This design was run with a modified .lib file in place of the original IHP SG13G2 PDK's. Gate delays, capacitances and power were changed (see the excerpt below), so these are not the results of the original IHP SG13G2. The PDK's .lef, .gds and wire RC files are unchanged.

**config.mk**
```make
export PLATFORM = ihp-sg13g2
export DESIGN_NAME = vc_arbiter
export DESIGN_NICKNAME = d
export VERILOG_FILES = /design/src/rtl/vc_arbiter_pkg.sv /design/src/rtl/vc_arbiter_rr_next_sel.sv /design/src/rtl/vc_arbiter.sv
export SDC_FILE = /design/constraint.sdc
export NUM_CORES = 1
export LEC_CHECK = 0
export ABC_AREA = 1
export BUFFER_PORTS_ARGS = -buffer_cell sg13g2_buf_2
export CAP_MARGIN = 20
export CORE_AREA = 20 20 83 86
export CTS_BUF_LIST = sg13g2_buf_8
export CTS_CLUSTER_SIZE = 5
export DETAILED_ROUTE_END_ITERATION = 10
export DIE_AREA = 0 0 103 106
export LIB_FILES = /design/modified/sg13g2_stdcell_typ_1p20V_25C.lib
export PLACE_DENSITY = 0.86
export SYNTH_ARGS = -nofsm -noshare
export SYNTH_HDL_FRONTEND = slang
export SYNTH_HIERARCHICAL = 1
export SYNTH_SLANG_ARGS = --single-unit
```
**constraint.sdc**
```tcl
create_clock -name clk -period 4.2 [get_ports clk]
set_input_delay 1.05 -clock clk [delete_from_list [all_inputs] [get_ports clk]]
set_output_delay 1.05 -clock clk [all_outputs]
set_load 0.02 [all_outputs]
```
**src/rtl/vc_arbiter_pkg.sv**
```systemverilog
// Shared constants for the virtual-channel arbiter: link-state one-hot codes,
// arbiter FSM encoding and the default channel count.
package vc_arb_pkg;

    localparam logic [3:0] ST_RESET  = 4'b0001;
    localparam logic [3:0] ST_INIT   = 4'b0010;
    localparam logic [3:0] ST_IDLE   = 4'b0100;
    localparam logic [3:0] ST_ACTIVE = 4'b1000;

    localparam int DEF_NUM_CH = 5;

    typedef enum logic [1:0] {
        FSM_WAIT  = 2'd0,
        FSM_GRANT = 2'd1,
        FSM_GAP   = 2'd2
    } fsm_e;

endpackage

```
**src/rtl/vc_arbiter_rr_next_sel.sv**
```systemverilog
// Round-robin next-channel search: first non-empty channel after i_ptr,
// wrapping NUM_CH-1 back to 0. Purely combinational.
module rr_next_sel #(
    parameter int NUM_CH = 5,
    parameter int IDX_W  = 3
) (
    input  logic [IDX_W-1:0]  i_ptr,
    input  logic [NUM_CH-1:0] i_empty,
    output logic [IDX_W-1:0]  o_sel,
    output logic              o_valid
);

    logic [IDX_W:0] w_cand;

    // Walk offsets from farthest to nearest so the nearest non-empty channel wins.
    always_comb begin
        o_sel   = '0;
        o_valid = 1'b0;
        w_cand  = '0;
        for (int k = NUM_CH; k >= 1; k--) begin
            w_cand  = {1'b0, i_ptr} + (IDX_W+1)'(k);
            w_cand  = (w_cand >= (IDX_W+1)'(NUM_CH)) ? (w_cand - (IDX_W+1)'(NUM_CH)) : w_cand;
            o_sel   = (!i_empty[w_cand[IDX_W-1:0]]) ? w_cand[IDX_W-1:0] : o_sel;
            o_valid = o_valid | !i_empty[w_cand[IDX_W-1:0]];
        end
    end

endmodule

```
**src/rtl/vc_arbiter.sv**
```systemverilog
// Virtual-channel FIFO arbiter: WAIT/GRANT/GAP FSM with registered grant outputs.
// Optional burst retention is enabled by defining VC_ARB_BURST_EN.
module vc_arbiter
    import vc_arb_pkg::*;
#(
    parameter int NUM_CH    = DEF_NUM_CH,
    parameter int IDX_W     = 3,
    parameter int MAX_BURST = 4
) (
    input  logic              clk,
    input  logic              reset_L,
    input  logic [3:0]        state,
    input  logic [NUM_CH-1:0] empty,
    input  logic              pause,
    output logic [IDX_W-1:0]  idx,
    output logic              req,
    output logic [NUM_CH-1:0] pop
);

    if ((1 << IDX_W) < NUM_CH) begin : g_bad_idx_w
        $error("IDX_W too narrow for NUM_CH");
    end
    if (MAX_BURST < 1 || MAX_BURST > 15) begin : g_bad_burst
        $error("MAX_BURST out of range 1..15");
    end

    fsm_e               r_fsm;
    fsm_e               w_fsm_nxt;
    logic [IDX_W-1:0]   r_ptr;
    logic [IDX_W-1:0]   r_idx;
    logic               r_req;
    logic [NUM_CH-1:0]  r_pop;

    logic               w_idle;
    logic               w_srst;
    logic               w_any_data;
    logic [IDX_W-1:0]   w_rr_sel;
    logic               w_rr_valid;
    logic [IDX_W-1:0]   w_grant_ch;
    logic               w_grant_ok;
    logic               w_do_grant;

    assign w_idle     = (state == ST_IDLE);
    assign w_srst     = (state == ST_RESET);
    assign w_any_data = |(~empty);

    rr_next_sel #(
        .NUM_CH (NUM_CH),
        .IDX_W  (IDX_W)
    ) u_rr_next_sel (
        .i_ptr   (r_ptr),
        .i_empty (empty),
        .o_sel   (w_rr_sel),
        .o_valid (w_rr_valid)
    );

`ifdef VC_ARB_BURST_EN
    logic [3:0] r_burst;
    logic       w_keep;

    // Stay on the last channel while it still has data and its burst budget remains.
    assign w_keep     = (r_burst != 4'd0) && (r_burst < 4'(MAX_BURST)) && !empty[r_ptr];
    assign w_grant_ch = w_keep ? r_ptr : w_rr_sel;
    assign w_grant_ok = w_keep | w_rr_valid;

    // Burst length of consecutive grants to the same channel, saturating at 15.
    always_ff @(posedge clk or negedge reset_L) begin
        if (!reset_L) begin
            r_burst <= 4'd0;
        end else if (w_srst) begin
            r_burst <= 4'd0;
        end else if (w_do_grant) begin
            if ((w_grant_ch == r_ptr) && (r_burst != 4'd0)) begin
                r_burst <= (r_burst == 4'd15) ? 4'd15 : (r_burst + 4'd1);
            end else begin
                r_burst <= 4'd1;
            end
        end else begin
            r_burst <= r_burst;
        end
    end
`else
    assign w_grant_ch = w_rr_sel;
    assign w_grant_ok = w_rr_valid;
`endif

    // The grant commits in the GRANT cycle unless the link has left idle; pause is ignored here.
    assign w_do_grant = (r_fsm == FSM_GRANT) && w_idle && w_grant_ok;

    // FSM state register.
    always_ff @(posedge clk or negedge reset_L) begin
        if (!reset_L) begin
            r_fsm <= FSM_WAIT;
        end else if (w_srst) begin
            r_fsm <= FSM_WAIT;
        end else begin
            r_fsm <= w_fsm_nxt;
        end
    end

    // Next-state logic; the GAP cycle lets empty flags settle after a pop.
    always_comb begin
        w_fsm_nxt = FSM_WAIT;
        case (r_fsm)
            FSM_WAIT:  w_fsm_nxt = (w_idle && !pause && w_any_data) ? FSM_GRANT : FSM_WAIT;
            FSM_GRANT: w_fsm_nxt = w_idle ? FSM_GAP : FSM_WAIT;
            FSM_GAP:   w_fsm_nxt = FSM_WAIT;
            default:   w_fsm_nxt = FSM_WAIT;
        endcase
    end

    // Round-robin pointer tracks the last granted channel.
    always_ff @(posedge clk or negedge reset_L) begin
        if (!reset_L) begin
            r_ptr <= IDX_W'(NUM_CH - 1);
        end else if (w_srst) begin
            r_ptr <= IDX_W'(NUM_CH - 1);
        end else if (w_do_grant) begin
            r_ptr <= w_grant_ch;
        end else begin
            r_ptr <= r_ptr;
        end
    end

    // Registered grant outputs: one-cycle req/pop strobe, idx held between grants.
    always_ff @(posedge clk or negedge reset_L) begin
        if (!reset_L) begin
            r_req <= 1'b0;
            r_pop <= '0;
            r_idx <= '0;
        end else if (w_do_grant) begin
            r_req <= 1'b1;
            r_pop <= NUM_CH'(1) << w_grant_ch;
            r_idx <= w_grant_ch;
        end else begin
            r_req <= 1'b0;
            r_pop <= '0;
            r_idx <= r_idx;
        end
    end

    assign idx = r_idx;
    assign req = r_req;
    assign pop = r_pop;

endmodule

```
**ihp-sg13g2_excerpts/config.mk**
```make
# Excerpt of ihp-sg13g2/config.mk
# The design's config.mk overrides what is set with ?=.
export DONT_USE_CELLS += \
sg13g2_lgcp_1 \
sg13g2_sighold \
sg13g2_slgcp_1 \
sg13g2_dfrbp_2
export IO_PLACER_V ?= Metal2
export IO_PLACER_H ?= Metal3
export MIN_ROUTING_LAYER    ?= Metal2
export MAX_ROUTING_LAYER    ?= Metal5
```
**ihp-sg13g2_excerpts/tech.lef**
```lef
# Excerpt of ihp-sg13g2/lef/sg13g2_tech.lef
LAYER Metal1
  TYPE ROUTING ;
  DIRECTION HORIZONTAL ;
  PITCH 0.42 ;
  WIDTH 0.16 ;
END Metal1
LAYER Metal2
  TYPE ROUTING ;
  DIRECTION VERTICAL ;
  PITCH 0.48 ;
  WIDTH 0.20 ;
END Metal2
LAYER Metal3
  TYPE ROUTING ;
  DIRECTION HORIZONTAL ;
  PITCH 0.42 ;
  WIDTH 0.20 ;
END Metal3
LAYER Metal4
  TYPE ROUTING ;
  DIRECTION VERTICAL ;
  PITCH 0.48 ;
  WIDTH 0.20 ;
END Metal4
LAYER Metal5
  TYPE ROUTING ;
  DIRECTION HORIZONTAL ;
  PITCH 0.42 ;
  WIDTH 0.20 ;
END Metal5
# Excerpt of ihp-sg13g2/lef/sg13g2_stdcell.lef
SITE CoreSite
  CLASS CORE ;
  SIZE 0.48 BY 3.78 ;
END CoreSite
```
**ihp-sg13g2_excerpts/setRC.tcl**
```tcl
# Excerpt of ihp-sg13g2/setRC.tcl
# kohm/um and pF/um, for estimates until the routed wires are extracted.
set_layer_rc -layer Metal2 -resistance 2.53519E-03 -capacitance 1.69121E-04
set_layer_rc -layer Metal3 -resistance 1.54329E-03 -capacitance 1.82832E-04
set_layer_rc -layer Metal4 -resistance 6.31424E-04 -capacitance 1.66454E-04
set_layer_rc -layer Metal5 -resistance 6.84051E-04 -capacitance 8.57431E-05
set_wire_rc -signal -resistance 2.07259E-03 -capacitance 1.73072E-04
set_wire_rc -clock -resistance 2.48603E-03 -capacitance 1.44812E-04
```
**ihp-sg13g2_excerpts/modified/cells.lib**
```liberty
/* Modified .lib (not the original IHP SG13G2 values) */
/* Excerpt of the modified library that the flow read. Cells: for some kinds of gate, the type with
   the most instances after synthesis of the first run. It also covers part of the worst setup path
   after synthesis of the first run. Some of that path's arcs have their delay table, with only the
   index points near the path's slews and loads. Where several tables fit an arc's edges, the
   slowest sets its delay; tables that set no delay on this path are left out. Further tables are
   examples, with their first few index points only. Other cells, attributes and tables are omitted.
   */
/* /design/modified/sg13g2_stdcell_typ_1p20V_25C.lib (modified) */
library (sg13g2_stdcell_typ_1p20V_25C) {
  delay_model : table_lookup;
  capacitive_load_unit (1,pf);
  leakage_power_unit : "1pW";
  time_unit : "1ns";
  voltage_unit : "1V";
  nom_voltage : 1.2;
  power_lut_template (POWER_7x7ds1) {
    variable_1 : input_transition_time;
    variable_2 : total_output_net_capacitance;
  }
  lu_table_template (TIMING_DELAY_7x7ds1) {
    variable_1 : input_net_transition;
    variable_2 : total_output_net_capacitance;
  }
  power_lut_template (passive_POWER_7x1ds1) {
    variable_1 : input_transition_time;
  }
  cell (sg13g2_a21oi_1) {
    area : 9.072;
    cell_leakage_power : 61.8176;
    pin (Y) {
      direction : "output";
      function : "!((A1*A2)+B1)";
      timing () {
        related_pin : "A1";
        timing_sense : negative_unate;
        timing_type : combinational;
        cell_fall (TIMING_DELAY_7x7ds1) {
          index_1 ("0.0186, 0.0966, 0.174");
          index_2 ("0.001, 0.0234, 0.039");
          values ( \
            "0.0406718, 0.138305, 0.204252", \
            "0.0706916, 0.181576, 0.248118", \
            "0.0894723, 0.219633, 0.289877" \
          );
        }
      }
      internal_power () {
        related_pin : "B1";
        rise_power (POWER_7x7ds1) {
          index_1 ("0.0186, 0.0966, 0.174");
          index_2 ("0.001, 0.0234");
          values ( \
            "0.00357174, 0.00428438", \
            "0.00347707, 0.00388802", \
            "0.00372234, 0.0037661" \
          );
        }
      }
    }
    pin (A1) {
      direction : "input";
      capacitance : 0.00430991;
    }
    pin (A2) {
      direction : "input";
      capacitance : 0.00436077;
    }
    pin (B1) {
      direction : "input";
      capacitance : 0.00411595;
    }
  }
  cell (sg13g2_and2_1) {
    area : 9.072;
    cell_leakage_power : 70.1811;
    pin (X) {
      direction : "output";
      function : "(A*B)";
      timing () {
        related_pin : "A";
        timing_sense : positive_unate;
        timing_type : combinational;
        cell_fall (TIMING_DELAY_7x7ds1) {
          index_1 ("0.0186, 0.0966, 0.174");
          index_2 ("0.001, 0.0234");
          values ( \
            "0.0778051, 0.154971", \
            "0.124114, 0.203204", \
            "0.152977, 0.234278" \
          );
        }
      }
    }
    pin (A) {
      direction : "input";
      capacitance : 0.00249171;
    }
    pin (B) {
      direction : "input";
      capacitance : 0.0024854;
    }
  }
  cell (sg13g2_buf_8) {
    area : 23.5872;
    cell_leakage_power : 443.322;
    pin (X) {
      direction : "output";
      function : "A";
      timing () {
        related_pin : "A";
        timing_sense : positive_unate;
        timing_type : combinational;
        cell_rise (TIMING_DELAY_7x7ds1) {
          index_1 ("0.0186, 0.0966, 0.174");
          index_2 ("0.001, 0.1872, 0.312");
          values ( \
            "0.0765424, 0.176334, 0.236432", \
            "0.12834, 0.229742, 0.289636", \
            "0.162038, 0.266131, 0.325896" \
          );
        }
      }
    }
    pin (A) {
      direction : "input";
      capacitance : 0.0104503;
    }
  }
  cell (sg13g2_dfrbpq_1) {
    area : 48.9888;
    cell_leakage_power : 367.572;
    pin (Q) {
      direction : "output";
      function : "IQ";
      timing () {
        related_pin : "CLK";
        timing_sense : non_unate;
        timing_type : rising_edge;
        cell_rise (TIMING_DELAY_7x7ds1) {
          index_1 ("0.0186, 0.0966");
          index_2 ("0.001, 0.0234");
          values ( \
            "0.206332, 0.292454", \
            "0.255926, 0.342807" \
          );
        }
      }
    }
    pin (CLK) {
      direction : "input";
      capacitance : 0.00398834;
      internal_power () {
        rise_power (passive_POWER_7x1ds1) {
          index_1 ("0.0186, 0.0966, 0.174");
          values ( \
            "0.0119305, 0.0115133, 0.0115419" \
          );
        }
      }
    }
    pin (D) {
      direction : "input";
      capacitance : 0.00204425;
    }
    pin (RESET_B) {
      direction : "input";
      capacitance : 0.00732479;
    }
    ff (IQ,IQN) {
      clear : "RESET_B'";
      clocked_on : "CLK";
      next_state : "D";
    }
  }
  cell (sg13g2_inv_1) {
    area : 5.4432;
    cell_leakage_power : 53.5527;
    pin (Y) {
      direction : "output";
      function : "!(A)";
      timing () {
        related_pin : "A";
        timing_sense : negative_unate;
        timing_type : combinational;
        cell_fall (TIMING_DELAY_7x7ds1) {
          index_1 ("0.0186, 0.0966");
          index_2 ("0.001, 0.0234");
          values ( \
            "0.0264455, 0.0959571", \
            "0.05278, 0.156741" \
          );
        }
      }
    }
    pin (A) {
      direction : "input";
      capacitance : 0.00266673;
    }
  }
  cell (sg13g2_nand2_1) {
    area : 7.2576;
    cell_leakage_power : 33.3107;
    pin (Y) {
      direction : "output";
      function : "!(A*B)";
      internal_power () {
        related_pin : "B";
        rise_power (POWER_7x7ds1) {
          index_1 ("0.0186, 0.0966, 0.174");
          index_2 ("0.001, 0.0234");
          values ( \
            "0.00216751, 0.00233145", \
            "0.001998, 0.00218019", \
            "0.00212727, 0.00211166" \
          );
        }
      }
    }
    pin (A) {
      direction : "input";
      capacitance : 0.00409802;
    }
    pin (B) {
      direction : "input";
      capacitance : 0.00422893;
    }
  }
  cell (sg13g2_nand3_1) {
    area : 9.072;
    pin (Y) {
      direction : "output";
      function : "!(A*B*C)";
      timing () {
        related_pin : "C";
        timing_sense : negative_unate;
        timing_type : combinational;
        cell_rise (TIMING_DELAY_7x7ds1) {
          index_1 ("0.0186, 0.0966, 0.174");
          index_2 ("0.001, 0.0234, 0.039");
          values ( \
            "0.044569, 0.13617, 0.198006", \
            "0.0876901, 0.198221, 0.261344", \
            "0.112577, 0.248781, 0.318089" \
          );
        }
      }
    }
    pin (A) {
      direction : "input";
      capacitance : 0.00408927;
    }
    pin (B) {
      direction : "input";
      capacitance : 0.00427348;
    }
    pin (C) {
      direction : "input";
      capacitance : 0.00423042;
    }
  }
  cell (sg13g2_nor2_1) {
    area : 7.2576;
    cell_leakage_power : 48.0956;
    pin (Y) {
      direction : "output";
      function : "!(A+B)";
    }
    pin (A) {
      direction : "input";
      capacitance : 0.00389207;
    }
    pin (B) {
      direction : "input";
      capacitance : 0.0037364;
    }
  }
  cell (sg13g2_nor3_2) {
    area : 16.3296;
    pin (Y) {
      direction : "output";
      function : "!(A+B+C)";
      timing () {
        related_pin : "A";
        timing_sense : negative_unate;
        timing_type : combinational;
        cell_rise (TIMING_DELAY_7x7ds1) {
          index_1 ("0.0186, 0.0966");
          index_2 ("0.001, 0.0468");
          values ( \
            "0.102636, 0.403534", \
            "0.139489, 0.44375" \
          );
        }
      }
    }
    pin (A) {
      direction : "input";
      capacitance : 0.0073724;
    }
    pin (B) {
      direction : "input";
      capacitance : 0.0073623;
    }
    pin (C) {
      direction : "input";
      capacitance : 0.00713197;
    }
  }
  cell (sg13g2_o21ai_1) {
    area : 9.072;
    cell_leakage_power : 69.652;
    pin (Y) {
      direction : "output";
      function : "!((A1+A2)*B1)";
      timing () {
        related_pin : "B1";
        timing_sense : negative_unate;
        timing_type : combinational;
        when : "(!A1 * A2)";
        cell_rise (TIMING_DELAY_7x7ds1) {
          index_1 ("0.0186, 0.0966, 0.174");
          index_2 ("0.001, 0.0234");
          values ( \
            "0.0466561, 0.184876", \
            "0.0889858, 0.262116", \
            "0.111272, 0.326541" \
          );
        }
      }
    }
    pin (A1) {
      direction : "input";
      capacitance : 0.00343898;
    }
    pin (A2) {
      direction : "input";
      capacitance : 0.00340741;
    }
    pin (B1) {
      direction : "input";
      capacitance : 0.00327382;
    }
  }
  cell (sg13g2_xnor2_1) {
    area : 14.5152;
    cell_leakage_power : 149.971;
    pin (Y) {
      direction : "output";
      function : "!(A^B)";
      timing () {
        related_pin : "A";
        timing_sense : non_unate;
        timing_type : combinational;
        cell_rise (TIMING_DELAY_7x7ds1) {
          index_1 ("0.0186, 0.0966, 0.174");
          index_2 ("0.001, 0.0234");
          values ( \
            "0.0614676, 0.210649", \
            "0.0925897, 0.246999", \
            "0.111923, 0.278395" \
          );
        }
      }
    }
    pin (A) {
      direction : "input";
      capacitance : 0.00719589;
    }
    pin (B) {
      direction : "input";
      capacitance : 0.00651304;
    }
  }
}
```
Results with the modified .lib:
---- Word level (Yosys, flattened, before mapping) ----
Cells that the tools add are included.
storage, ports and cells
  output and inout port bits .............. 9
  register bits after elaboration ......... 14
  logic and storage cells ................. 75
  input port bits ......................... 12
operators by class
  shift-type cells ........................ 1
  $add $sub $neg .......................... 10
  reduce and logical (&&, ||, !) cells .... 13
  magnitude comparators ................... 10
  bitwise gates (word level) .............. 5
  multiplexer cells ....................... 28
  equality and inequality tests ........... 3
operators by type and width
  operator                                                                             count
  3-bit 2-to-1 mux                                                                     12
  4-bit by 3-bit greater-or-equal comparator with 1-bit output, second input constant  5
  3-bit by 4-bit less-than comparator with 1-bit output, second input constant         5
  1-bit binary-select mux with 3-bit select                                            5
  3-bit subtractor, second input constant                                              5
  3-bit by 2-bit adder with 4-bit output, second input constant                        2
  3-bit by 3-bit adder with 4-bit output, second input constant                        2
  1-bit 2-to-1 mux                                                                     7
  1-bit zero test                                                                      6
  5-bit 2-to-1 mux                                                                     1
  5-bit NOT                                                                            1
  5-bit OR reduction                                                                   1
  1-bit by 3-bit left shift with 5-bit output, first input constant                    1
  3-bit by 1-bit adder with 4-bit output, second input constant                        1
  4-bit by 1-bit == test with 1-bit output, second input constant                      1
  4-bit by 3-bit == test with 1-bit output, second input constant                      1
  1-bit logical AND                                                                    4
  2-bit 2-to-1 mux                                                                     2
  1-bit OR                                                                             4
  2-bit case mux with 2 select lines                                                   1
  2-bit by 1-bit == test with 1-bit output, second input constant                      1
  2-bit zero test                                                                      1
  2-bit nonzero test                                                                   1

---- Longest topological paths before layout ----
Gate-level depths: netlist of the first run.
  depth in word-level cells ............... 13
  depth in mapped cells ................... 17
  mapped depth without buffers ............ 17

---- Modules after synthesis ----
Netlist of the first run, hierarchy kept.
modules (own cells, without submodules)
  module       cells an instance  sequential area each (um2)  area each (um2)  instances
  vc_arbiter   60                 685.8                       1046.9           1
  rr_next_sel  118                0.0                         1034.1           1

---- Worst setup path after synthesis of the first run ----
OpenSTA, ideal clock, no wires.
  path type ............................... in2reg
  start ................................... input port empty[1]
  end ..................................... register r_idx[1], in the netlist idx[1]
  cell stages on the path ................. 12
  path slack .............................. 1.367 ns
  buffers on the path ..................... 0
  data arrival time ....................... 2.633 ns
  setup time .............................. 0.200 ns
  data required time ...................... 4.000 ns
  path through ............................ inv_1 > a21oi_1 > o21ai_1 > nand3_1 > and2_1 > nor2_1 > nor2_1 > nand3_1 > inv_1 > nor3_2 > nand2_1 > o21ai_1
on the way
  word-level cells in the longest chain between the ends .. 8
  elaborated cells on any way between the ends .. 25
  classes of those cells .................. mux: 15; bitwise: 4; reduce/logical: 6
RTL lines
  element                                    line                          source
  from (decl)                                vc_arbiter.sv:13              input logic [NUM_CH-1:0] empty,
  1-bit binary-select mux with 3-bit select  vc_arbiter_rr_next_sel.sv:24  o_valid = o_valid | !i_empty[w_cand[IDX_W-1:0]];
  1-bit 2-to-1 mux (not written as such)     vc_arbiter_rr_next_sel.sv:24
  1-bit zero test                            -
  1-bit OR (3 in series)                     vc_arbiter_rr_next_sel.sv:24
  1-bit OR *                                 vc_arbiter_rr_next_sel.sv:24
  via w_grant_ok                             vc_arbiter.sv:40              logic w_grant_ok;
  1-bit logical AND *                        vc_arbiter.sv:88              assign w_do_grant = (r_fsm == FSM_GRANT) && w_idle && w_grant_ok;
  via w_do_grant                             vc_arbiter.sv:41              logic w_do_grant;
  to (signal assigned)                       vc_arbiter.sv:134             r_idx <= w_grant_ch;
  to (signal assigned)                       vc_arbiter.sv:138             r_idx <= r_idx;
  to (decl)                                  vc_arbiter.sv:30              logic [IDX_W-1:0] r_idx;
Mark *: on every way through the listed nets, which the timed path passes. The rest lies on a longest branch. The select of a mux whose other input is x is not followed.
A chain may end at the register's enable or synchronous reset.

---- Worst setup path in the final report of the first run ----
  start ................................... register r_ptr[0]
  end ..................................... register r_idx[1], in the netlist idx[1]
on the way
  word-level cells in the longest chain between the ends .. 11
  elaborated cells on any way between the ends .. 45
  classes of those cells .................. add/sub: 10; order compare: 5; mux: 20; bitwise: 4; reduce/logical: 6
RTL lines
  element                                                                                                  line                          source
  from (decl)                                                                                              vc_arbiter.sv:29              logic [IDX_W-1:0] r_ptr;
  from (signal assigned)                                                                                   vc_arbiter.sv:115             r_ptr <= IDX_W'(NUM_CH - 1);
  from (signal assigned)                                                                                   vc_arbiter.sv:117             r_ptr <= IDX_W'(NUM_CH - 1);
  from (signal assigned)                                                                                   vc_arbiter.sv:119             r_ptr <= w_grant_ch;
  3-bit by 3-bit adder with 4-bit output                                                                   vc_arbiter_rr_next_sel.sv:21  w_cand = {1'b0, i_ptr} + (IDX_W+1)'(k);
  4-bit by 3-bit greater-or-equal comparator with 1-bit output / 3-bit subtractor (equally long branches)  vc_arbiter_rr_next_sel.sv:22  w_cand = (w_cand >= (IDX_W+1)'(NUM_CH)) ? (w_cand - (IDX_W+1)'(NUM_CH)) : w_cand;
  3-bit 2-to-1 mux                                                                                         vc_arbiter_rr_next_sel.sv:22
  1-bit binary-select mux with 3-bit select                                                                vc_arbiter_rr_next_sel.sv:24
  1-bit 2-to-1 mux (not written as such)                                                                   vc_arbiter_rr_next_sel.sv:24
  1-bit zero test                                                                                          -
  1-bit OR (3 in series)                                                                                   vc_arbiter_rr_next_sel.sv:24
  1-bit OR *                                                                                               vc_arbiter_rr_next_sel.sv:24
  via w_grant_ok                                                                                           vc_arbiter.sv:40
  1-bit logical AND *                                                                                      vc_arbiter.sv:88
  via w_do_grant                                                                                           vc_arbiter.sv:41
Marked as above.

---- Use of the excerpt's cells after synthesis of the first run ----
instances and area
  library cell      count  total area (um2)
  nand2_1           33     239.5
  inv_1             29     157.9
  nor2_1            24     174.2
  a21oi_1           21     190.5
  dfrbpq_1          14     685.8
  nand3_1           7      63.5
  o21ai_1           6      54.4
  nor3_2            2      32.7
  buf_8             1      23.6
  xnor2_1           1      14.5
  and2_1            1      9.1
  other types (15)  39     435.3
  total             178    2081.0

---- Slew, load and delay along the worst setup path after synthesis of the first run ----
OpenSTA, ideal clock, no wires.
start of the path
  path type ............................... in2reg
  input arrival ........................... 1.0500 ns
arcs
  library cell  timing arc  transitions   slew at the input (ns)  load capacitance (pF)  cell delay (ns)  arrival at the output (ns)
  inv_1         A to Y      fall to rise  0.0000                  0.0087                 0.0480           1.0980
  a21oi_1       A1 to Y     rise to fall  0.0524                  0.0032                 0.0638           1.1618
  o21ai_1       B1 to Y     fall to rise  0.0465                  0.0041                 0.0829           1.2447
  nand3_1       A to Y      rise to fall  0.1411                  0.0068                 0.1705           1.4152
  and2_1        A to X      fall to fall  0.1404                  0.0073                 0.1630           1.5782
  nor2_1        B to Y      fall to rise  0.0507                  0.0039                 0.0917           1.6699
  nor2_1        A to Y      rise to fall  0.0843                  0.0041                 0.0833           1.7532
  nand3_1       C to Y      fall to rise  0.0533                  0.0071                 0.0912           1.8444
  inv_1         A to Y      rise to fall  0.0854                  0.0075                 0.0776           1.9219
  nor3_2        A to Y      fall to rise  0.0551                  0.0414                 0.3868           2.3088
  nand2_1       A to Y      rise to fall  0.4278                  0.0072                 0.2055           2.5143
  o21ai_1       B1 to Y     fall to rise  0.1646                  0.0020                 0.1182           2.6325
at the end point
  data arrival time ....................... 2.6325 ns
  data required time ...................... 3.9995 ns
  path slack .............................. 1.3670 ns

Results with the modified .lib:
==> impl_metrics.ini, run 1 <==
[sta]
setup_viol = 0
drv_fanout = 0
drv_slew = 0
timing.fmax_mhz = 308
rsz0062_at_grt = false
setup_tns_ps = 0
final-hold-violation-count = 0
slew_headroom_pct = 84.4
worst_pin_slew_ps = 392
period_needed_ps = 3250
post-route-period-util_pct = 77.4
skew_ps = 1.03

[pwr]
pwr-share-seq_pct = 52.2
switching_share_pct = 20.4
p_leak_nw = 61.0
p_sw_mw = 0.0771
peakVddDrop_v = 0.000760
internal_power_mw = 0.301
cellPowerDensity_nw_per_um2 = 162
p_clk_share_pct = 30.1
comb_power_share_pct = 17.7

[route]
vias_per_cell = 5.86
metal2Wirelength_um = 2360
wl_per_cell_um = 20.7
drc = 0
wl_um = 4220
wl_metal4_um = 195
postRouteAntennaNets = 0
dr.pass1.iters = 4
wl_metal3_um = 1660
drtIter0Drc = 91
num_vias = 1195

[clocking]
cts_tree = done
clock_sinks = 14
numCtsBuffers = 3
clk_pin_slew_ps = 40
cts-root-buf = buf_8
h-tree-depth = 1
cts-resized-gates = 0
clk_path_buf_depth = 2
cts_setup_buffers = 0
clk_latency_ps = 180
ctsHoldBuffers = 0

[critical_path]
r2r_start = r_ptr[0]
r2r_cells = 15
setup.worst_path.class = flip-flop to flip-flop
cp_num_buf_inv = 5
startpoint_type = flip-flop
worstReg2RegEnd = idx[1]
end_kind = flip-flop
arrival_ps = 3210
max_stage_delay_ps = 390
cp_max_fo = 8
crit_slowest_cell = xnor2_1
cp_data_required_time_ps = 4150
cp_top_family = buffers and inverters
path_cells = buf_1 > xnor2_1 > inv_2 > a21oi_2 > inv_1 > a22oi_1 > a22oi_1 > nor2b_2 > nor2_1 > nand3_1 > inv_1 > nor3_2 > buf_1 > nand2_1 > o21ai_1
r2r_setup_slack_ps = 950

[cells_and_area]
nets = 218
final_cells = 204
syn2layout_area_growth_pct = 12.0
mostFrequentLayoutCells = nand2_1 (33), inv_1 (29), nor2_1 (24)
fin_util_pct = 61.8
final_common_cell = nand2_1
final_cell_area_sq_um = 2330
drive_gt1_share_pct = 25.5
diodes = 0

[run_status]
status = finished, final reports clean

[placement]
place_inst = 201
post-dp-hpwl_um = 3490
portBuffers = 20
globalplace.congestion = 0.544
dpl_cell_area_sq_um = 2260

[worst_hold_path]
min_path_cells = 2
hp-start = r_ptr[2]
holdPathEnd = r_ptr[2]
hp-class = flip-flop to flip-flop

[die]
die_w_um = 103
rows = 16
dieArea_sq_um = 10900
die_h_um = 106
start_util_pct = 55.1
pin_count = 21
coreArea_sq_um = 3770
nWellTaps = 0

[grt]
antenna_found_initial = 0
grt_use_total_pct = 5.50
grt_overflow_total = 0
grt_max_degree = 9
grt_pass1_vias = 1140
grt_pass1_wl_um = 6830

[synth]
synth_cells = 178
yosys_register_bits = 14
yosysSeqAreaShare_pct = 33.0
ys_warn_count = 4
synth_fp_nets = 190
synth_cell_types = 26
syn_area_sq_um = 2080
syn_avg_cell_area_sq_um = 11.7

[flow_run]
cap_violations = 0
[per-stage QoR]
stage | power, mW | hold WS [ps] | worst slack (ps)
global route | 0.388 | 478 | 648
detailed placement | 0.266 | 438 | 969
floorplan | 0.247 | 402 | 1370
global placement | 0.265 | 421 | 1080
CTS | 0.379 | 445 | 1010
finish | 0.378 | 446 | 949
[power groups by stage]
stage                     logic, mW  clock network, mW  registers (mW)
after floorplan              0.0454                  0           0.201
after global placement       0.0646                  0           0.200
after detailed placement     0.0659                  0           0.200
after CTS                    0.0664              0.115           0.197
after global routing         0.0726              0.118           0.198
final                        0.0670              0.114           0.197
[worst reg2reg max path, stage delays in order, from the launching register on]
cell and delay (ps):
dfrbpq_1 290, buf_1 330, xnor2_1 390, inv_2 110, a21oi_2 130, inv_1 110, a22oi_1 110, a22oi_1 120
nor2b_2 130, nor2_1 190, nand3_1 150, inv_1 90, nor3_2 190, buf_1 330, nand2_1 190, o21ai_1 150
[state kept, by name (all words and copies together), names as in the netlist]
| register | flops |
|---|---|
| idx | 3 |
| pop | 5 |
| r_ptr | 3 |
| req | 1 |
| r_fsm | 2 |
[worst max-delay path by stage]
stage	start	end	cells after the start
finish	r_ptr[0]	idx[1]	15
global route	r_ptr[0]	idx[1]	15
CTS	r_ptr[0]	idx[1]	15
detailed placement	empty[1]	idx[1]	14
global placement	empty[1]	idx[0]	14
floorplan	empty[1]	idx[1]	12
[cell usage after synthesis]
cell type | n | share of area, %
xor2_1 | 1 | 0.70
nor3_1 | 2 | 0.87
inv_2 | 5 | 1.7
and2_1 | 1 | 0.44
dfrbpq_1 | 14 | 33
nand3_1 | 7 | 3.1
nor2b_2 | 1 | 0.61
xnor2_1 | 1 | 0.70
nor2_2 | 7 | 3.7
a22oi_1 | 4 | 2.1
nand2_1 | 33 | 12
nand2b_2 | 1 | 0.70
a21o_1 | 1 | 0.61
nand2_2 | 4 | 2.1
nor4_1 | 1 | 0.52
buf_4 | 1 | 0.70
nor2b_1 | 1 | 0.44
o21ai_1 | 6 | 2.6
inv_1 | 29 | 7.6
nor3_2 | 2 | 1.6
a21oi_1 | 21 | 9.2
buf_8 | 1 | 1.1
inv_4 | 3 | 1.6
a21oi_2 | 6 | 4.2
nand2b_1 | 1 | 0.44
nor2_1 | 24 | 8.4
[layout make-up]
cell class              instances  area, sq um
clock buffers                   3         70.8
repair buffers                 25          218
fillers                       215         1440
inverters                      37          227
multi-input cells             125         1130
flip-flops and latches         14          686
[kinds of logic (layout without fill, tap and decap cells)]
logic type      after synthesis  in the layout  share of synthesized area, %
compound gates               38             38                          18.7
xor+xnor                      2              2                          1.40
buf+inv                      39             65                          12.7
flops                        14             14                          33.0
simple gates                 85             85                          34.3
[metal layers]
metal	share of wire, %	global-route usage (%)	vias to the layer above
Metal1	-	-	627
Metal2	56	16.0	525
Metal3	39	7.08	41
Metal4	4.6	0.368	2
Metal5	0.024	0	-
(Power assumes the default switching activity.)
==> run 2, diff against run 1 <==
==> constraint.sdc (replaced) <==
create_clock -name clk -period 3 [get_ports clk]
set_input_delay 0.75 -clock clk [delete_from_list [all_inputs] [get_ports clk]]
set_output_delay 0.75 -clock clk [all_outputs]
set_load 0.02 [all_outputs]
Results with the modified .lib:
==> run 2 against run 1 <==
Effect of this change:
- via count grew 3.8%
- clock skew grew 1.6 ps
- core utilization grew 0.58 points
- critical endpoint is now idx[0]
- worst hold slack gained 7.8 ps
==> impl_metrics.ini, run 2 (synthesis results as in run 1) <==
[run_status]
status = finished, final reports clean

[clocking]
clock_sinks = 14
clk_path_buf_depth = 2
cts-root-buf = buf_8
clk_latency_ps = 190
cts_tree = done
numCtsBuffers = 3
h-tree-depth = 1
clk_pin_slew_ps = 50

[critical_path]
cp_max_fo = 8
max_stage_delay_ps = 360
path_cells = xnor2_1 > inv_2 > a21oi_2 > inv_1 > a22oi_1 > a22oi_1 > nor2b_2 > nor2_1 > nand3_1 > inv_1 > nor3_2 > buf_2 > nand2_2 > o21ai_1
end_kind = flip-flop
cp_data_required_time_ps = 3000
r2r_setup_slack_ps = 290
worstReg2RegEnd = idx[0]
crit_slowest_cell = dfrbpq_1
setup.worst_path.class = flip-flop to flip-flop
r2r_start = r_ptr[1]
startpoint_type = flip-flop
arrival_ps = 2700
r2r_cells = 14

[sta]
worst_slack_ps = 295
rsz0062_at_grt = false
setup_viol = 0
drv_slew = 0
drv_fanout = 0
period_needed_ps = 2710
skew_ps = 2.65
setup_tns_ps = 0
timing.fmax_mhz = 370
worst_pin_slew_ps = 394
slew_headroom_pct = 84.3
post-route-period-util_pct = 90.2
final-hold-violation-count = 0

[die]
start_util_pct = 55.1
nWellTaps = 0
pin_count = 21
rows = 16
die_h_um = 106
dieArea_sq_um = 10900
die_w_um = 103
coreArea_sq_um = 3770

[worst_hold_path]
hp-class = flip-flop to flip-flop
holdPathEnd = r_ptr[2]
hp-start = r_ptr[2]
min_path_cells = 2

[grt]
grt_pass1_wl_um = 7100
antenna_found_initial = 0
grt_overflow_total = 0
grt_use_total_pct = 5.79
grt_pass1_vias = 1198
grt_max_degree = 9

[route]
num_vias = 1240
wl_um = 4230
postRouteAntennaNets = 0
wl_metal4_um = 408
vias_per_cell = 6.02
drtIter0Drc = 119
drc = 0
dr.pass1.iters = 4
wl_per_cell_um = 20.5
wl_metal3_um = 1660
metal2Wirelength_um = 2150

[flow_run]
cap_violations = 0

[placement]
post-dp-hpwl_um = 3480
place_inst = 201
globalplace.congestion = 0.520
dpl_cell_area_sq_um = 2260
portBuffers = 20
dp_slack_ps = 47.5

[cells_and_area]
largest_register_ffs = 5
fin_util_pct = 62.4
nets = 220
drive_gt1_share_pct = 27.2
syn2layout_area_growth_pct = 13.1
final_cells = 206
mostFrequentLayoutCells = nand2_1 (33), inv_1 (28), nor2_1 (24)
final_common_cell = nand2_1
final_cell_area_sq_um = 2350
diodes = 0

[pwr]
peakVddDrop_v = 0.00117
p_leak_nw = 59.9
cellPowerDensity_nw_per_um2 = 227
-- run 2: changes by cell type in the layout (fill, tap and decap cells not counted), sizes merged --
| cell | previous run | this run |
|---|---|---|
| buf | 28 | 30 |
-- run 2: timing repair --
item,4_1_cts,5_1_grt
setup buffers,0,2
endpoints found under the hold margin,0,0
hold buffers,0,0
resized for setup,0,3
setup endpoints to repair,0,10
-- run 2: cell type report --
type | instances | area, sq um
Clock buffer | 3 | 70.8
Fill cell | 221 | 1420
Inverter | 37 | 229
Multi-Input combinational cell | 125 | 1130
Sequential cell | 14 | 686
Timing Repair Buffer | 27 | 238
-- run 2: worst max path at each step --
stage / start / to / slack, ps / cells after the start
finish: r_ptr[1] / idx[0] / 290 / 14
global route: r_ptr[1] / idx[0] / 4 / 14
CTS: r_ptr[2] / idx[0] / 90 / 15
detailed placement: empty[1] / idx[0] / 50 / 14
global placement: empty[1] / idx[0] / 190 / 14
floorplan: empty[1] / idx[1] / 470 / 12
-- run 2: worst max-delay path, delay by kind of cell (launching register included) --
kind / cells / cell delay, ps
AO/OA/AOI/OAI: 4 / 460
flip-flops: 1 / 360
AND/OR/NAND/NOR: 5 / 780
buffers and inverters: 4 / 570
XOR/XNOR: 1 / 340
-- run 2: routing by layer --
metal	part of all wire, %	vias up	track usage, %
Metal5	0.024	-	0
Metal4	9.7	2	0.506
Metal3	39	73	7.08
Metal2	51	538	17.2
Metal1	-	627	-
-- run 2: power breakdown --
group,switching [mW],internal [mW]
Sequential,0.00224,0.274
Combinational,0.0570,0.0378
Clock,0.0523,0.110
-- run 2: per-stage QoR --
stage	total power, mW	hold WS, ps
finish	0.534	454
global route	0.551	497
CTS	0.534	447
detailed placement	0.373	436
global placement	0.370	423
floorplan	0.345	402
==> run 3, diff against run 2 <==
--- a/config.mk
+++ b/config.mk
@@ -14,7 +14,9 @@
 export DETAILED_ROUTE_END_ITERATION = 10
 export DIE_AREA = 0 0 103 106
 export LIB_FILES = /design/modified/sg13g2_stdcell_typ_1p20V_25C.lib
+export MAX_ROUTING_LAYER = Metal4
 export PLACE_DENSITY = 0.86
+export SKIP_CTS_REPAIR_TIMING = 1
 export SYNTH_ARGS = -nofsm -noshare
 export SYNTH_HDL_FRONTEND = slang
 export SYNTH_HIERARCHICAL = 1
Results with the modified .lib:
==> run 3 against run 2 <==
Effect of this change:
- clock skew about the same
- die area is the same
- combinational power barely moved
- count of clock-buffer cells in the layout is the same
- worst hold slack barely moved
- total power increased by 0.11%
- register-to-register slack about the same
- global-route usage rose by 2.3 points
- maximum frequency is 0.19% lower
- cell count did not move
- highest routed layer is now Metal4
- non-clock buffer count stayed put
- wire length is 0.31% higher
- largest cell class unchanged
==> impl_metrics.ini, run 3 (synthesis results as in run 1) <==
[critical_path]
setup.worst_path.class = flip-flop to flip-flop
arrival_ps = 2700
max_stage_delay_ps = 360
cpMostUsedCell = nor2_2
startpoint_type = flip-flop
end_kind = flip-flop
cp_data_required_time_ps = 2990
crit_slowest_cell = dfrbpq_1
cp_max_fo = 8
path_cells = xnor2_1 > a21oi_2 > inv_4 > nand2b_2 > a21oi_2 > nor2_2 > nor2_2 > nor2_2 > nand3_1 > inv_1 > nor3_2 > buf_2 > nand2_1 > o21ai_1

[clocking]
h-tree-depth = 1
clk_path_buf_depth = 2
clk_latency_ps = 190
clock_sinks = 14
cts-root-buf = buf_8
cts_tree = done
numCtsBuffers = 3
clk_pin_slew_ps = 50

[grt]
grt_pass1_wl_um = 7110
antenna_found_initial = 0
grt_use_total_pct = 8.09
grt_max_degree = 9
grt_overflow_total = 0
grt_pass1_vias = 1214

[die]
die_h_um = 106
coreArea_sq_um = 3770
start_util_pct = 55.1
die_w_um = 103
nWellTaps = 0
dieArea_sq_um = 10900
pin_count = 21
rows = 16

[sta]
period_needed_ps = 2710
rsz0062_at_grt = false
post-route-period-util_pct = 90.4
final-hold-violation-count = 0
slew_headroom_pct = 84.7
drv_slew = 0
skew_ps = 2.76
setup_viol = 0
timing.fmax_mhz = 369
setup_tns_ps = 0
worst_slack_ps = 289
drv_fanout = 0
worst_pin_slew_ps = 384

[route]
postRouteAntennaNets = 0
wl_per_cell_um = 20.6
drc = 0
drtIter0Drc = 131
dr.pass1.iters = 4
wl_um = 4240
num_vias = 1262
vias_per_cell = 6.13

[cells_and_area]
nets = 220
largest_register_ffs = 5
syn2layout_area_growth_pct = 13.1
multi_input_area_sq_um = 1130
diodes = 0
final_common_cell = nand2_1
seq_area_sq_um = 686
drive_gt1_share_pct = 27.2
fill_cells = 221
mostFrequentLayoutCells = nand2_1 (33), inv_1 (28), nor2_1 (24)

[pwr]
pwr-share-seq_pct = 51.7
p_leak_nw = 59.9
power_mw = 0.534
comb_power_share_pct = 17.8
p_clk_share_pct = 30.5
cellPowerDensity_nw_per_um2 = 227
p_sw_mw = 0.112
peakVddDrop_v = 0.00117
internal_power_mw = 0.422
switching_share_pct = 21.0

[run_status]
status = finished, final reports clean

[placement]
globalplace.congestion = 0.644
post-dp-hpwl_um = 3480
dp_slack_ps = 47.5
portBuffers = 20

[flow_run]
cap_violations = 0

[worst_hold_path]
hp-class = flip-flop to flip-flop
==> run 3: cell counts in the layout (fill, tap and decap cells not counted) <==
Identical to the previous run, type by type.
==> run 3: per-stage QoR <==
stage / std cells / util, % / hold WS [ps] / cell area, sq um
CTS: 204 / 61.8 / 447 / 2330
floorplan: 178 / - / 402 / 2080
global route: 206 / 62.4 / 497 / 2350
global placement: 201 / 59.9 / 423 / 2260
finish: 206 / 62.4 / 454 / 2350
detailed placement: 201 / 59.9 / 436 / 2260
==> run 3: layout make-up <==
cell class              instances  area share, %
flip-flops and latches         14           29.1
multi-input cells             125           48.0
inverters                      37           9.71
repair buffers                 27           10.1
clock buffers                   3           3.01
==> run 3: worst max-delay path: cells and delay by family (launching register included) <==
kind | cells | cell delay, ps
flops | 1 | 360
xor+xnor | 1 | 340
simple gates | 7 | 950
compound gates | 3 | 430
buf+inv | 3 | 430
==> run 3: power by group through the flow <==
| stage | combinational [mW] | clock (mW) | sequential, mW |
|---|---|---|---|
| after floorplan | 0.0636 | 0 | 0.282 |
| after global placement | 0.0904 | 0 | 0.280 |
| after detailed placement | 0.0928 | 0 | 0.280 |
| after CTS | 0.0930 | 0.164 | 0.276 |
| after global routing | 0.104 | 0.170 | 0.277 |
| final | 0.0950 | 0.163 | 0.276 |
==> run 3: metal layers <==
metal	routed length, um	up-vias	GRT usage (%)
Metal1	-	627	-
Metal2	2180	553	17.1
Metal3	1660	82	7.08
Metal4	399	0	0.506
Metal5	0	-	-
==> run 3: final timing paths <==
| kind | slack [ps] | start | end | depth (start not counted) |
|---|---|---|---|---|
| min in group asynchronous | 920 | reset_L | pop[4] | 1 |
| max in group asynchronous | 1560 | reset_L | pop[3] | 2 |
| worst min-delay path | 450 | r_ptr[2] | r_ptr[2] | 2 |
| worst max register to register | 290 | r_ptr[1] | idx[1] | 14 |
| worst min register to register | 450 | r_ptr[2] | r_ptr[2] | 2 |
| worst max-delay path | 290 | r_ptr[1] | idx[1] | 14 |
